### config.mk
export PLATFORM = asap7
export DESIGN_NAME = stream_seq_ctrl
export DESIGN_NICKNAME = d
export VERILOG_FILES = /design/src/rtl/stream_seq_ctrl.sv
export SDC_FILE = /design/constraint.sdc
export NUM_CORES = 1
export LEC_CHECK = 0
export BUFFER_PORTS_ARGS = -buffer_cell BUFx2_ASAP7_75t_R
export CAP_MARGIN = 30
export CELL_PAD_IN_SITES_DETAIL_PLACEMENT = 0
export CELL_PAD_IN_SITES_GLOBAL_PLACEMENT = 1
export CORE_UTILIZATION = 42
export CORNER = WC
export CTS_CLUSTER_DIAMETER = 10
export DETAILED_ROUTE_END_ITERATION = 8
export PLACE_DENSITY_LB_ADDON = 0.1
export SLEW_MARGIN = 5
export SYNTH_ARGS = -nofsm -noshare
export SYNTH_HDL_FRONTEND = slang
export SYNTH_SLANG_ARGS = --single-unit
### constraint.sdc
# times in ps, capacitances in fF
create_clock -name clk_i -period 420 [get_ports clk_i]
set_input_delay 63 -clock clk_i [delete_from_list [all_inputs] [get_ports clk_i]]
set_output_delay 63 -clock clk_i [all_outputs]
set_load 10 [all_outputs]
### src/rtl/stream_seq_ctrl.sv
// stream_seq_ctrl
// Start/done sequencer for a pipelined datapath. A run of len_i items issues
// consecutive read addresses, follows each item through a STAGES-deep valid
// pipeline and issues the matching write-back. done_o pulses once the last
// item has been written. stall_i freezes issue and the pipeline for a cycle.
// abort_i drops the run without a done_o pulse.
module stream_seq_ctrl #(
    parameter int                ADDR_W  = 8,
    parameter int                LEN_W   = 8,
    parameter int                STAGES  = 3,
    parameter logic [ADDR_W-1:0] RD_BASE = {ADDR_W{1'b0}},
    parameter logic [ADDR_W-1:0] WR_BASE = {ADDR_W{1'b0}}
) (
    input  logic              clk_i,
    input  logic              rstn_i,
    input  logic              start_i,
    input  logic [LEN_W-1:0]  len_i,
    input  logic              stall_i,
    input  logic              abort_i,
    output logic              busy_o,
    output logic              done_o,
    output logic              rd_en_o,
    output logic [ADDR_W-1:0] rd_addr_o,
    output logic [STAGES-1:0] stage_vld_o,
    output logic              wr_en_o,
    output logic [ADDR_W-1:0] wr_addr_o
);

    typedef enum logic [1:0] {
        ST_IDLE  = 2'd0,
        ST_RUN   = 2'd1,
        ST_DRAIN = 2'd2,
        ST_DONE  = 2'd3
    } state_e;

    localparam logic [LEN_W-1:0]  LEN_ZERO = {LEN_W{1'b0}};
    localparam logic [LEN_W-1:0]  LEN_ONE  = LEN_W'(1'b1);
    localparam logic [STAGES-1:0] VLD_ZERO = {STAGES{1'b0}};

    state_e            state_q;
    logic [LEN_W-1:0]  len_q;
    logic [LEN_W-1:0]  rd_cnt_q;
    logic [LEN_W-1:0]  wr_cnt_q;
    logic [STAGES-1:0] stage_vld_q;

    logic rd_fire;
    logic wr_fire;
    logic last_rd;
    logic last_wr;

    // Issue/retire strobes and "this is the final item" detection.
    always_comb begin
        rd_fire = 1'b0;
        wr_fire = 1'b0;
        last_rd = 1'b0;
        last_wr = 1'b0;
        if (state_q == ST_RUN) begin
            rd_fire = ~stall_i;
        end else begin
            rd_fire = 1'b0;
        end
        wr_fire = stage_vld_q[STAGES-1] & ~stall_i;
        last_rd = (rd_cnt_q == (len_q - LEN_ONE));
        last_wr = (wr_cnt_q == (len_q - LEN_ONE));
    end

    // Valid pipeline: shifts one stage per unstalled cycle, holds on stall.
    always_ff @(posedge clk_i or negedge rstn_i) begin
        if (!rstn_i) begin
            stage_vld_q <= VLD_ZERO;
        end else if (abort_i) begin
            stage_vld_q <= VLD_ZERO;
        end else if (!stall_i) begin
            stage_vld_q[0] <= rd_fire;
            for (int k = 1; k < STAGES; k++) begin
                stage_vld_q[k] <= stage_vld_q[k-1];
            end
        end else begin
            stage_vld_q <= stage_vld_q;
        end
    end

    // Run FSM with the length latch and the read/write item counters.
    always_ff @(posedge clk_i or negedge rstn_i) begin
        if (!rstn_i) begin
            state_q  <= ST_IDLE;
            len_q    <= LEN_ZERO;
            rd_cnt_q <= LEN_ZERO;
            wr_cnt_q <= LEN_ZERO;
        end else if (abort_i) begin
            state_q  <= ST_IDLE;
            len_q    <= LEN_ZERO;
            rd_cnt_q <= LEN_ZERO;
            wr_cnt_q <= LEN_ZERO;
        end else begin
            case (state_q)
                ST_IDLE: begin
                    if (start_i) begin
                        len_q    <= len_i;
                        rd_cnt_q <= LEN_ZERO;
                        wr_cnt_q <= LEN_ZERO;
                        // An empty run still reports completion.
                        if (len_i == LEN_ZERO) begin
                            state_q <= ST_DONE;
                        end else begin
                            state_q <= ST_RUN;
                        end
                    end else begin
                        state_q <= ST_IDLE;
                    end
                end
                ST_RUN: begin
                    if (rd_fire) begin
                        rd_cnt_q <= rd_cnt_q + LEN_ONE;
                        if (last_rd) begin
                            state_q <= ST_DRAIN;
                        end else begin
                            state_q <= ST_RUN;
                        end
                    end else begin
                        state_q <= ST_RUN;
                    end
                    // Early items retire while later ones are still issuing.
                    if (wr_fire) begin
                        wr_cnt_q <= wr_cnt_q + LEN_ONE;
                    end else begin
                        wr_cnt_q <= wr_cnt_q;
                    end
                end
                ST_DRAIN: begin
                    if (wr_fire) begin
                        if (last_wr) begin
                            state_q  <= ST_DONE;
                            rd_cnt_q <= LEN_ZERO;
                            wr_cnt_q <= LEN_ZERO;
                        end else begin
                            state_q  <= ST_DRAIN;
                            wr_cnt_q <= wr_cnt_q + LEN_ONE;
                        end
                    end else begin
                        state_q <= ST_DRAIN;
                    end
                end
                ST_DONE: begin
                    state_q  <= ST_IDLE;
                    rd_cnt_q <= LEN_ZERO;
                    wr_cnt_q <= LEN_ZERO;
                end
                default: begin
                    state_q  <= ST_IDLE;
                    len_q    <= LEN_ZERO;
                    rd_cnt_q <= LEN_ZERO;
                    wr_cnt_q <= LEN_ZERO;
                end
            endcase
        end
    end

    // Output decode; addresses wrap modulo 2^ADDR_W.
    always_comb begin
        busy_o      = (state_q != ST_IDLE);
        done_o      = (state_q == ST_DONE);
        rd_en_o     = rd_fire;
        wr_en_o     = wr_fire;
        rd_addr_o   = RD_BASE + ADDR_W'(rd_cnt_q);
        wr_addr_o   = WR_BASE + ADDR_W'(wr_cnt_q);
        stage_vld_o = stage_vld_q;
    end

endmodule

# [Word-level counts from Yosys, hierarchy flattened]
# Cells that the tools add are included.
# Widths: inputs -> output; s select.
[op_classes] n_eq_ne=11 mux=25 bitwise=2 reduce_logical=8 add_sub_neg=3
[ops] cell="$mux 8" count=12
[ops] cell="$pmux 8 s4" count=2
[ops] cell="$add 8x1->8 const B" count=2
[ops] cell="$eq 8x8->1" count=2
[ops] cell="$ne 3x3->1 const B" count=5
[ops] cell="$mux 2" count=6
[ops] cell="$logic_not 8->1" count=1
[ops] cell="$pmux 2 s4" count=1
[ops] cell="$sub 8x1->8 const B" count=1
[ops] cell="$mux 3" count=2
[ops] cell="$reduce_bool 2->1" count=3
[ops] cell="$eq 2x2->1 const B" count=2
[ops] cell="$reduce_and 4->1" count=1
[ops] cell="$reduce_and 3->1" count=1
[ops] cell="$eq 2x1->1 const B" count=1
[ops] cell="$logic_not 2->1" count=1
[ops] cell="$mux 1" count=2
[ops] cell="$ne 2x1->1 const B" count=1
[ops] cell="$reduce_and 2->1" count=1
[ops] cell="$and 1x1->1" count=1
[ops] cell="$not 1->1" count=1
[totals] elab_cells=54 register_bits=29 inputBits=13 out_inout_bits=23

# [Depth between registers and ports, before layout]
# Gate-level depths: netlist of the first run.
[depth] ltp_word=6 depth_mapped=8 depth_no_buf=6

# [Least setup slack after synthesis of the first run]
# OpenSTA, ideal clock, no wires.
[synth_path] path_kind="reg2reg" startpoint="register wr_cnt_q[1]" endpoint="register wr_cnt_q[3]" t_required_ps=387.5 setup_time_ps=32.5 synth_period_minus_slack_ps=475.9 path_buffers=2 arrival_time_ps=443.4 slack_ps=-55.9 path_stages_with_launch=9 path_cell_list="DFFASRHQNx1 > BUFx3 > INVx1 > OR3x1 > AO21x1 > AO21x1 > OA21x2 > OA211x2 > BUFx6f"
[synth_via] elab_chain_cells=5 elab_cells_between_ends=7 classes_between="add/sub: 1; eq/ne: 1; mux: 5"
[synth_lines] item="start, declared" line_no="43" rtl="logic [LEN_W-1:0] wr_cnt_q;"
[synth_lines] item="start signal, assigned" line_no="125" rtl="wr_cnt_q <= wr_cnt_q + LEN_ONE;"
[synth_lines] item="start signal, assigned" line_no="127" rtl="wr_cnt_q <= wr_cnt_q;"
[synth_lines] item="start signal, assigned" line_no="138" rtl="wr_cnt_q <= wr_cnt_q + LEN_ONE;"
[synth_lines] item="$add 8x1->8 or $eq 8x8->1 (tied branches)" line_no="125, 138, 64"
[synth_lines] item="$mux 8" line_no="132" rtl="if (last_wr) begin"
[synth_lines] item="$mux 8" line_no="131" rtl="if (wr_fire) begin"
[synth_lines] item="$pmux 8 s4 (*)" line_no="96" rtl="case (state_q)"
[synth_lines] item="$mux 8 (*)" line_no="90" rtl="end else if (abort_i) begin"
# Every way passes the cells marked *; elsewhere a longest branch is shown, timed or not. The select of a mux whose other input is x is not followed.
# A chain may end at the register's enable or synchronous reset.

# [Worst setup path in the final report of the first run]
[layout_path] startpoint="register len_q[1]" endpoint="register state_q[0]"
[layout_via] elab_chain_cells=6 elab_cells_between_ends=9 classes_between="add/sub: 1; eq/ne: 2; mux: 6"
[layout_lines] item="start, declared" line_no="41" rtl="logic [LEN_W-1:0] len_q;"
[layout_lines] item="start signal, assigned" line_no="99" rtl="len_q <= len_i;"
[layout_lines] item="$sub 8x1->8 (*)" line_no="63, 64"
[layout_lines] item="$eq 8x8->1, on equally long branches" line_no="64, 63"
[layout_lines] item="$mux 1 or $mux 2 (tied branches)" line_no="132, 115"
[layout_lines] item="$mux 2, on equally long branches" line_no="131, 113"
[layout_lines] item="$pmux 2 s4 (*)" line_no="96"
[layout_lines] item="$mux 2 (*)" line_no="90"
[layout_lines] item="end signal, assigned" line_no="91" rtl="state_q <= ST_IDLE;"
[layout_lines] item="end signal, assigned" line_no="133" rtl="state_q <= ST_DONE;"
[layout_lines] item="end signal, assigned" line_no="137" rtl="state_q <= ST_DRAIN;"
[layout_lines] item="end, declared" line_no="40" rtl="state_e state_q;"
# Every way passes the cells marked *; elsewhere a longest branch is shown, timed or not.

==> results of run 1 <==
[how the worst max path moves through the flow]
stage | start | end | cells past startpoint
after CTS | len_q[1]$_DFFE_PN0P_ | wr_cnt_q[4]$_DFFE_PN0P_ | 6
final | len_q[1]$_DFFE_PN0P_ | state_q[0]$_DFF_PN0_ | 6
after detailed placement | len_q[2]$_DFFE_PN0P_ | state_q[0]$_DFF_PN0_ | 6
after global routing | len_q[1]$_DFFE_PN0P_ | wr_cnt_q[1]$_DFFE_PN0P_ | 6
after floorplan | len_q[2]$_DFFE_PN0P_ | wr_cnt_q[6]$_DFFE_PN0P_ | 7
after global placement | len_q[2]$_DFFE_PN0P_ | state_q[0]$_DFF_PN0_ | 6
[Yosys cell counts (all sizes together)]
| master | n | area share |
|---|---|---|
| NAND3 | 1 | 0.0049 |
| NOR3 | 1 | 0.0049 |
| AND5 | 2 | 0.012 |
| XOR2 | 2 | 0.0097 |
| OR2 | 4 | 0.013 |
| AND3 | 13 | 0.035 |
| OA21 | 9 | 0.028 |
| AND2 | 3 | 0.0080 |
| TIEHI | 1 | 0.0013 |
| OR3 | 11 | 0.029 |
| OA31 | 3 | 0.020 |
| NOR2 | 10 | 0.027 |
| AOI21 | 3 | 0.011 |
| OR5 | 6 | 0.021 |
| INV | 27 | 0.036 |
| NAND2 | 20 | 0.053 |
| AND4 | 2 | 0.0066 |
| OA211 | 17 | 0.060 |
| OR4 | 5 | 0.015 |
| XNOR2 | 22 | 0.11 |
| DFFASRHQN | 29 | 0.33 |
| AO32 | 1 | 0.0035 |
| OAI21 | 5 | 0.018 |
| AO21 | 13 | 0.034 |
| AO22 | 3 | 0.012 |
| BUF | 28 | 0.090 |
| AO221 | 1 | 0.0044 |
[worst register-to-register path, stage by stage, from the launching register on]
cell and delay [ps]:
DFFASRHQNx1 132, XNOR2x1 53, XNOR2x1 35, OR5x1 69, OR5x1 71, OA211x2 55, OA31x2 38
[sequential cells by signal, indices dropped and copies added (netlist names)]
signal / flops
stage_vld_o: 3
rd_cnt_q: 8
wr_cnt_q: 8
state_q: 2
len_q: 8
[cell type report]
class	count	area [um^2]
inverters	27	1.22
flip-flops and latches	29	11.0
fillers	468	34.8
repair buffers	92	7.41
well taps	64	1.87
multi-input cells	157	17.9
tie cells	29	1.27
clock buffers	7	0.612
[per-stage QoR]
step	power, mW	util	std cells
floorplan	0.118	-	270
global placement	0.131	0.521	392
detailed placement	0.131	0.521	392
CTS	0.171	0.538	403
global route	0.177	0.543	405
finish	0.170	0.543	405
[where the power goes]
part | internal, mW | total (mW) | switching [mW]
Clock | 0.0175 | 0.0384 | 0.0209
Sequential | 0.0458 | 0.0498 | 0.00401
Combinational | 0.0381 | 0.0822 | 0.0437
Total | 0.101 | 0.170 | 0.0686
[routing by layer]
layer / track usage / up-vias / share of wire
M7: 0 / - / 0
M6: 0 / 0 / 0
M5: 0.0208 / 0 / 0.025
M4: 0.0251 / 21 / 0.087
M3: 0.131 / 115 / 0.46
M2: 0.171 / 1332 / 0.43
M1: - / 973 / -
[cell families after synthesis]
group	after synthesis
simple gates	78
other cells	1
xor+xnor	24
compound gates	55
flops	29
buf+inv	55
[timing repair]
action | 4_1_cts | 5_1_grt
endpoints found under the setup margin | 20 | 21
setup buffers | 4 | 2
pin swaps | 8 | 7
resized for setup | 8 | 9
==> results.toml, run 1 <==
[layout]
final_area_um2 = 41.3
num_antenna_cells = 0
nets = 354
area_delta_synth_final_pct = 25.0
final_cell_mix = "BUFx2 (82), DFFASRHQNx1 (29), TIEHIx1 (29), INVx1 (24), NAND2x1 (19)"
drive_gt1_frac = 0.475
final_common_cell = "BUFx2"

[run]
cap_violations = 0

[drt]
wl_per_cell_um = 1.67
first_iter_violations = 40
route.m3.wl_um = 311
wirelength_um = 675
dr.pass1.iters = 3
drc_errors = 0
via_per_inst = 6.03
vias = 2441
ant_nets = 0
m4_length_um = 59
drt-m2-wl_um = 288

[place]
placed_area_um2 = 39.6
port_buffers = 35
dpl.hpwl_um = 527
gp_routability_congestion = 0.538
dp_slack_ps = -40.6

[pwr]
power.leakage_nw = 472
power_density_nw_per_um2 = 4130
vdd_ir_drop_max_v = 0.000908

[synth]
synth_compound_area_frac = 0.190
ys_seq_area_frac = 0.333
synth.distinct_cells = 35
yosys.area_share.simple = 0.230
ys_warn_count = 1
synth-xor-area-share = 0.119
yosys.area_share.adder = 0
synth_comb_area_leader = "simple AND/OR/NAND/NOR gates"
netlist_instances = 242
avgSynthCellArea_um2 = 0.136
ys_ff_latch = 29
synth_area_um2 = 33.0

[clock_network]
cts_buffer_depth = 2
cts_buffers = 5
cts.sinks = 29
cts_tree = "done"
root_buffer = "BUFx2"
htree_levels = 2
clk_latency_ps = 74
path_clk_slew_ps = 41
holdBufCountCts = 0

[setup_path]
start_kind = "flip-flop"
endpoint_kind = "flip-flop"
required_ps = 490
r2r_cells = 6
reg2reg_to = "state_q[0]$_DFF_PN0_"
rrSetupSlack_ps = -36
critPathTopFamily = "simple AND/OR/NAND/NOR gates"
slowest_stage = "DFFASRHQNx1"
crit_buf_inv = 0
crit_type = "flip-flop to flip-flop"
worstPathArrival_ps = 526
cp_max_fo = 6
r2r-start = "len_q[1]$_DFFE_PN0P_"
cp_slowest_stage_delay_ps = 132
crit_chain = "XNOR2x1 > XNOR2x1 > OR5x1 > OR5x1 > OA211x2 > OA31x2"

[timing]
fmax_mhz = 2190
tightest_slew_ps = 206
timing.final.max_slew_violations = 0
fin_setup_tns_ps = -458
min_period_ps = 456
worst_slack_ps = -36.2
finClkSkew_ps = 5.90
rsz0062_at_grt = "yes"
max_slew_margin = 0.355
hold_viol = 0
timing.final.crit_share = 1.09
hold_slack_ps = 20.1
finalSetupViolations = 18

[global_routing]
grt_max_degree = 30
track_usage = 0.0710
grt_pass1_wl_um = 1080
grt_overflow = 0
grt_pass1_vias = 2296

[die]
rows = 32
die_h_um = 10.9
die_area_um2 = 118
core_um2 = 76.0
top_level_ports = 36
initial_utilization = 0.434
die_w_um = 10.9

[run_status]
violations = "setup timing"
outcome = "complete, but fails checks"

[min_path]
hold_path.class = "primary input to asynchronous set/reset pin"
(Power assumes the default switching activity.)
==> run 2, diff against run 1 <==
CORE_UTILIZATION = 43   (was 42)
CTS_BUF_LIST = BUFx4_ASAP7_75t_R   (was unset)
CTS_CLUSTER_DIAMETER = 20   (was 10)
==> results.toml, run 2 (synthesized netlist as in run 1, its figures left out) <==
[clock_network]
path_clk_slew_ps = 29
cts_buffer_depth = 2
holdBufCountCts = 0
clk_latency_ps = 77
cts_tree = "done"
htree_levels = 2
cts_buffers = 5
cts.sinks = 29
root_buffer = "BUFx4"

[layout]
nets = 351
drive_gt1_frac = 0.464
final_common_cell = "BUFx2"
num_antenna_cells = 0
final_util = 0.545
area_delta_synth_final_pct = 24.0
final_cell_mix = "BUFx2 (78), DFFASRHQNx1 (29), TIEHIx1 (29), INVx1 (24), NAND2x1 (20)"
reg_top3 = "len_q: 8 flops, rd_cnt_q: 8 flops, wr_cnt_q: 8 flops"

[setup_path]
cp_max_fo = 8
crit_type = "flip-flop to flip-flop"
rrSetupSlack_ps = -31
r2r-start = "len_q[1]$_DFFE_PN0P_"
cp-startpoint = "len_q[1]$_DFFE_PN0P_"
critPathTopFamily = "compound AO/OA/AOI/OAI gates"
r2r_cells = 6
start_kind = "flip-flop"
crit_chain = "AND4x2 > XNOR2x2 > OR3x1 > AO21x2 > OA21x2 > OA211x2"
cp_slowest_stage_delay_ps = 121
endpoint_kind = "flip-flop"
worstPathArrival_ps = 520
required_ps = 489
worst-path-stages = 6
reg2reg_to = "wr_cnt_q[1]$_DFFE_PN0P_"
cp-endpoint = "wr_cnt_q[1]$_DFFE_PN0P_"
slowest_stage = "DFFASRHQNx1"
crit_buf_inv = 0

[timing]
tightest_slew_ps = 199
hold_slack_ps = 21.1
rsz0062_at_grt = "yes"
timing.final.max_slew_violations = 0
finalSetupViolations = 18
timing.final.crit_share = 1.07
fmax_mhz = 2220
hold_viol = 0
fin_setup_tns_ps = -419
worst_slack_ps = -31.3
finClkSkew_ps = 4.77
min_period_ps = 451
max_slew_margin = 0.379

[die]
core_um2 = 75.1
rows = 32
die_h_um = 10.8
die_area_um2 = 116
initial_utilization = 0.439
top_level_ports = 36
die_w_um = 10.8

[run_status]
violations = "setup timing"
outcome = "complete, but fails checks"

[pwr]
vdd_ir_drop_max_v = 0.00111
power.leakage_nw = 460
power_density_nw_per_um2 = 4260

[global_routing]
grt_overflow = 0
grt_pass1_wl_um = 1070
grt_max_degree = 30
grt_pass1_vias = 2277
track_usage = 0.0748

[drt]
first_iter_violations = 38
wl_per_cell_um = 1.65
via_per_inst = 6.09
wirelength_um = 665
dr.pass1.iters = 2
ant_nets = 0
drc_errors = 0
vias = 2450

[place]
gp_routability_congestion = 0.532
port_buffers = 35
dpl.hpwl_um = 520

[min_path]
hold_path.class = "primary input to asynchronous set/reset pin"

[run]
cap_violations = 0
[run 2: cell types whose count changed in the layout (fill, tap and decap cells not counted), moves of 2 or more]
cell / previous run / this run
BUFx6f: 8 / 6
BUFx3: 8 / 4
BUFx2: 82 / 78
BUFx4: 0 / 6
[run 2: repair_timing]
item                                    4_1_cts  5_1_grt
gates resized for setup                       2        3
endpoints found under the setup margin       20       19
pin swaps                                    11        9
setup buffers                                 3        0
[run 2: worst min path at each step]
stage | from | to | slack (ps)
6_report | rstn_i | rd_cnt_q[4]$_DFFE_PN0P_ | 21
5_1_grt | rstn_i | rd_cnt_q[4]$_DFFE_PN0P_ | 24
2_1_floorplan | rstn_i | len_q[0]$_DFFE_PN0P_ | 35
3_5_place_dp | stage_vld_o[0]$_DFFE_PN0P_ | stage_vld_o[0]$_DFFE_PN0P_ | 110
4_1_cts | rstn_i | rd_cnt_q[4]$_DFFE_PN0P_ | 25
3_3_place_gp | stage_vld_o[0]$_DFFE_PN0P_ | stage_vld_o[0]$_DFFE_PN0P_ | 110
[run 2: worst register-to-register path, stage by stage, from the launching register on]
cell,delay (ps)
DFFASRHQNx1,121
AND4x2,71
XNOR2x2,55
OR3x1,42
AO21x2,47
OA21x2,55
OA211x2,55
[run 2: metal layers]
layer / global-route usage / vias to the layer above / routed length (um)
M1: - / 967 / -
M5: 0.0198 / 0 / 18
M7: 0 / - / 0
M6: 0 / 0 / 0
M3: 0.138 / 98 / 307
M2: 0.186 / 1363 / 286
M4: 0.0244 / 22 / 51
[run 2: area by class of cell]
cell class	count	area [um^2]
clock buffer	6	0.612
clock inverter	1	0.0583
fill	455	34.2
inverter	27	1.22
multi-input combinational	157	17.9
sequential	29	11.0
tap	64	1.87
tie	29	1.27
timing repair buffer	89	7.03
[run 2: where the power goes]
part	total, mW	internal, mW	switching (mW)	leakage (nW)
sequential	0.0500	0.0460	0.00395	56.1
clock	0.0423	0.0206	0.0218	10.6
combinational	0.0819	0.0379	0.0436	393
total	0.174	0.104	0.0693	460
[run 2: through the flow]
stage,std cells,area [um^2],setup slack [ps],power [mW]
after floorplan,270,34.3,-45.9,0.118
after global placement,392,39.8,-35.3,0.131
after detailed placement,392,39.8,-40.0,0.131
after CTS,402,40.8,-31.6,0.175
after global routing,402,40.9,-43.1,0.181
final,402,40.9,-31.3,0.174
==> run 3, diff against run 2 <==
CORE_ASPECT_RATIO = 1.75   (was unset)
==> results.toml, run 3 (synthesized netlist as in run 1, its figures left out) <==
[drt]
ant_nets = 0
drc_errors = 0
vias = 2401
wl_per_cell_um = 1.67
dr.pass1.iters = 3
wirelength_um = 691
via_per_inst = 5.79
first_iter_violations = 31

[setup_path]
endpoint_kind = "flip-flop"
worstPathArrival_ps = 526
cp_slowest_stage_delay_ps = 123
required_ps = 491
cp_max_fo = 8
slowest_stage = "DFFASRHQNx1"
crit_chain = "AND4x2 > XNOR2x2 > OR3x1 > AO21x2 > OA21x2 > OA211x2"
start_kind = "flip-flop"
crit_type = "flip-flop to flip-flop"

[global_routing]
grt_busiest_layer = "M3"
grtUsagem2 = 0.122
grt_pass1_wl_um = 1090
grt_max_degree = 30
grt_pass1_vias = 2389
grtUsagem4 = 0.0225
grt_overflow = 0
track_usage = 0.0750
grt_use_m3 = 0.188

[timing]
finClkSkew_ps = 4.54
max_slew_margin = 0.361
finalSetupViolations = 18
fmax_mhz = 2200
rsz0062_at_grt = "yes"
timing.final.max_slew_violations = 0
worst_slack_ps = -35.1
hold_viol = 0
min_period_ps = 455
tightest_slew_ps = 204
fin_setup_tns_ps = -455
timing.final.crit_share = 1.08

[die]
die_area_um2 = 117
initial_utilization = 0.442
core_um2 = 74.7
top_level_ports = 36
die_w_um = 8.62
die_h_um = 13.6
rows = 42

[layout]
area_delta_synth_final_pct = 23.9
reg_top3 = "len_q: 8 flops, rd_cnt_q: 8 flops, wr_cnt_q: 8 flops"
final_cell_mix = "BUFx2 (70), DFFASRHQNx1 (29), TIEHIx1 (29), INVx1 (23), NAND2x1 (19)"
seq_area_um2 = 11.0
nets = 344
multi_input_area_um2 = 17.9
nFillCells = 445
drive_gt1_frac = 0.459
num_antenna_cells = 0
final_common_cell = "BUFx2"

[place]
dp_slack_ps = -41.8
port_buffers = 35
dpl.hpwl_um = 568
gp_routability_congestion = 0.567

[pwr]
vdd_ir_drop_max_v = 0.00150
finalPower_uw = 173
power.leakage_nw = 448
power_density_nw_per_um2 = 4220

[clock_network]
root_buffer = "BUFx4"
cts_tree = "done"
cts.sinks = 29
path_clk_slew_ps = 29
clk_latency_ps = 77
htree_levels = 2
cts_buffers = 5
cts_buffer_depth = 2

[run]
cap_violations = 0

[run_status]
outcome = "complete, but fails checks"
violations = "setup timing"

[min_path]
hold_path.class = "primary input to asynchronous set/reset pin"
[run 3: path summary, 6_finish.rpt]
| check | slack (ps) | start | cells after the start | endpoint |
|---|---|---|---|---|
| min in group clk_i | 33 | len_i[7] | 2 | len_q[7]$_DFFE_PN0P_ |
| max in group asynchronous | 354 | rstn_i | 1 | wr_cnt_q[5]$_DFFE_PN0P_ |
| worst min register to register | 110 | stage_vld_o[0]$_DFFE_PN0P_ | 2 | stage_vld_o[0]$_DFFE_PN0P_ |
| worst max register to register | -35 | len_q[2]$_DFFE_PN0P_ | 6 | wr_cnt_q[3]$_DFFE_PN0P_ |
| worst max-delay path | -35 | len_q[2]$_DFFE_PN0P_ | 6 | wr_cnt_q[3]$_DFFE_PN0P_ |
| worst min-delay path | 19 | rstn_i | 1 | state_q[1]$_DFF_PN0_ |
[run 3: layout make-up]
| type | instances | area share |
|---|---|---|
| flip-flops and latches | 29 | 0.269 |
| tie cells | 29 | 0.0310 |
| inverters | 27 | 0.0303 |
| repair buffers | 82 | 0.156 |
| clock buffers | 6 | 0.0150 |
| multi-input cells | 157 | 0.437 |
| clock inverters | 1 | 0.00143 |
| well taps | 84 | 0.0599 |
[run 3: metrics by stage]
stage	hold slack (ps)	utilization	cell area (um^2)	std cells
detailed placement	111	0.533	39.8	406
CTS	23.1	0.545	40.7	414
finish	18.7	0.547	40.9	415
global placement	110	0.533	39.8	406
floorplan	34.8	-	34.3	270
global route	22.2	0.547	40.9	415
[run 3: worst max-delay path: cells and delay by family (launching register included)]
kind / cells / cell delay, ps
DFF: 1 / 123
xor gates and xnor gates: 1 / 55
and+or+nand+nor: 2 / 110
AOI/OAI and AO/OA: 3 / 160
[run 3: metal layers]
layer | wire [um] | share of wire
M4 | 30 | 0.043
M6 | 0 | 0
M5 | 27 | 0.039
M7 | 0 | 0
M3 | 410 | 0.59
M2 | 222 | 0.32
[run 3: power by group]
| group | internal [mW] | switching, mW |
|---|---|---|
| registers | 0.0460 | 0.00393 |
| logic | 0.0368 | 0.0436 |
| clock network | 0.0205 | 0.0213 |
[run 3: what timing repair did]
action	4_1_cts	5_1_grt
resized for setup	6	4
hold buffers	0	0
setup buffers	1	1
pin swaps	11	13
hold endpoints to repair	0	0
endpoints found under the setup margin	19	20
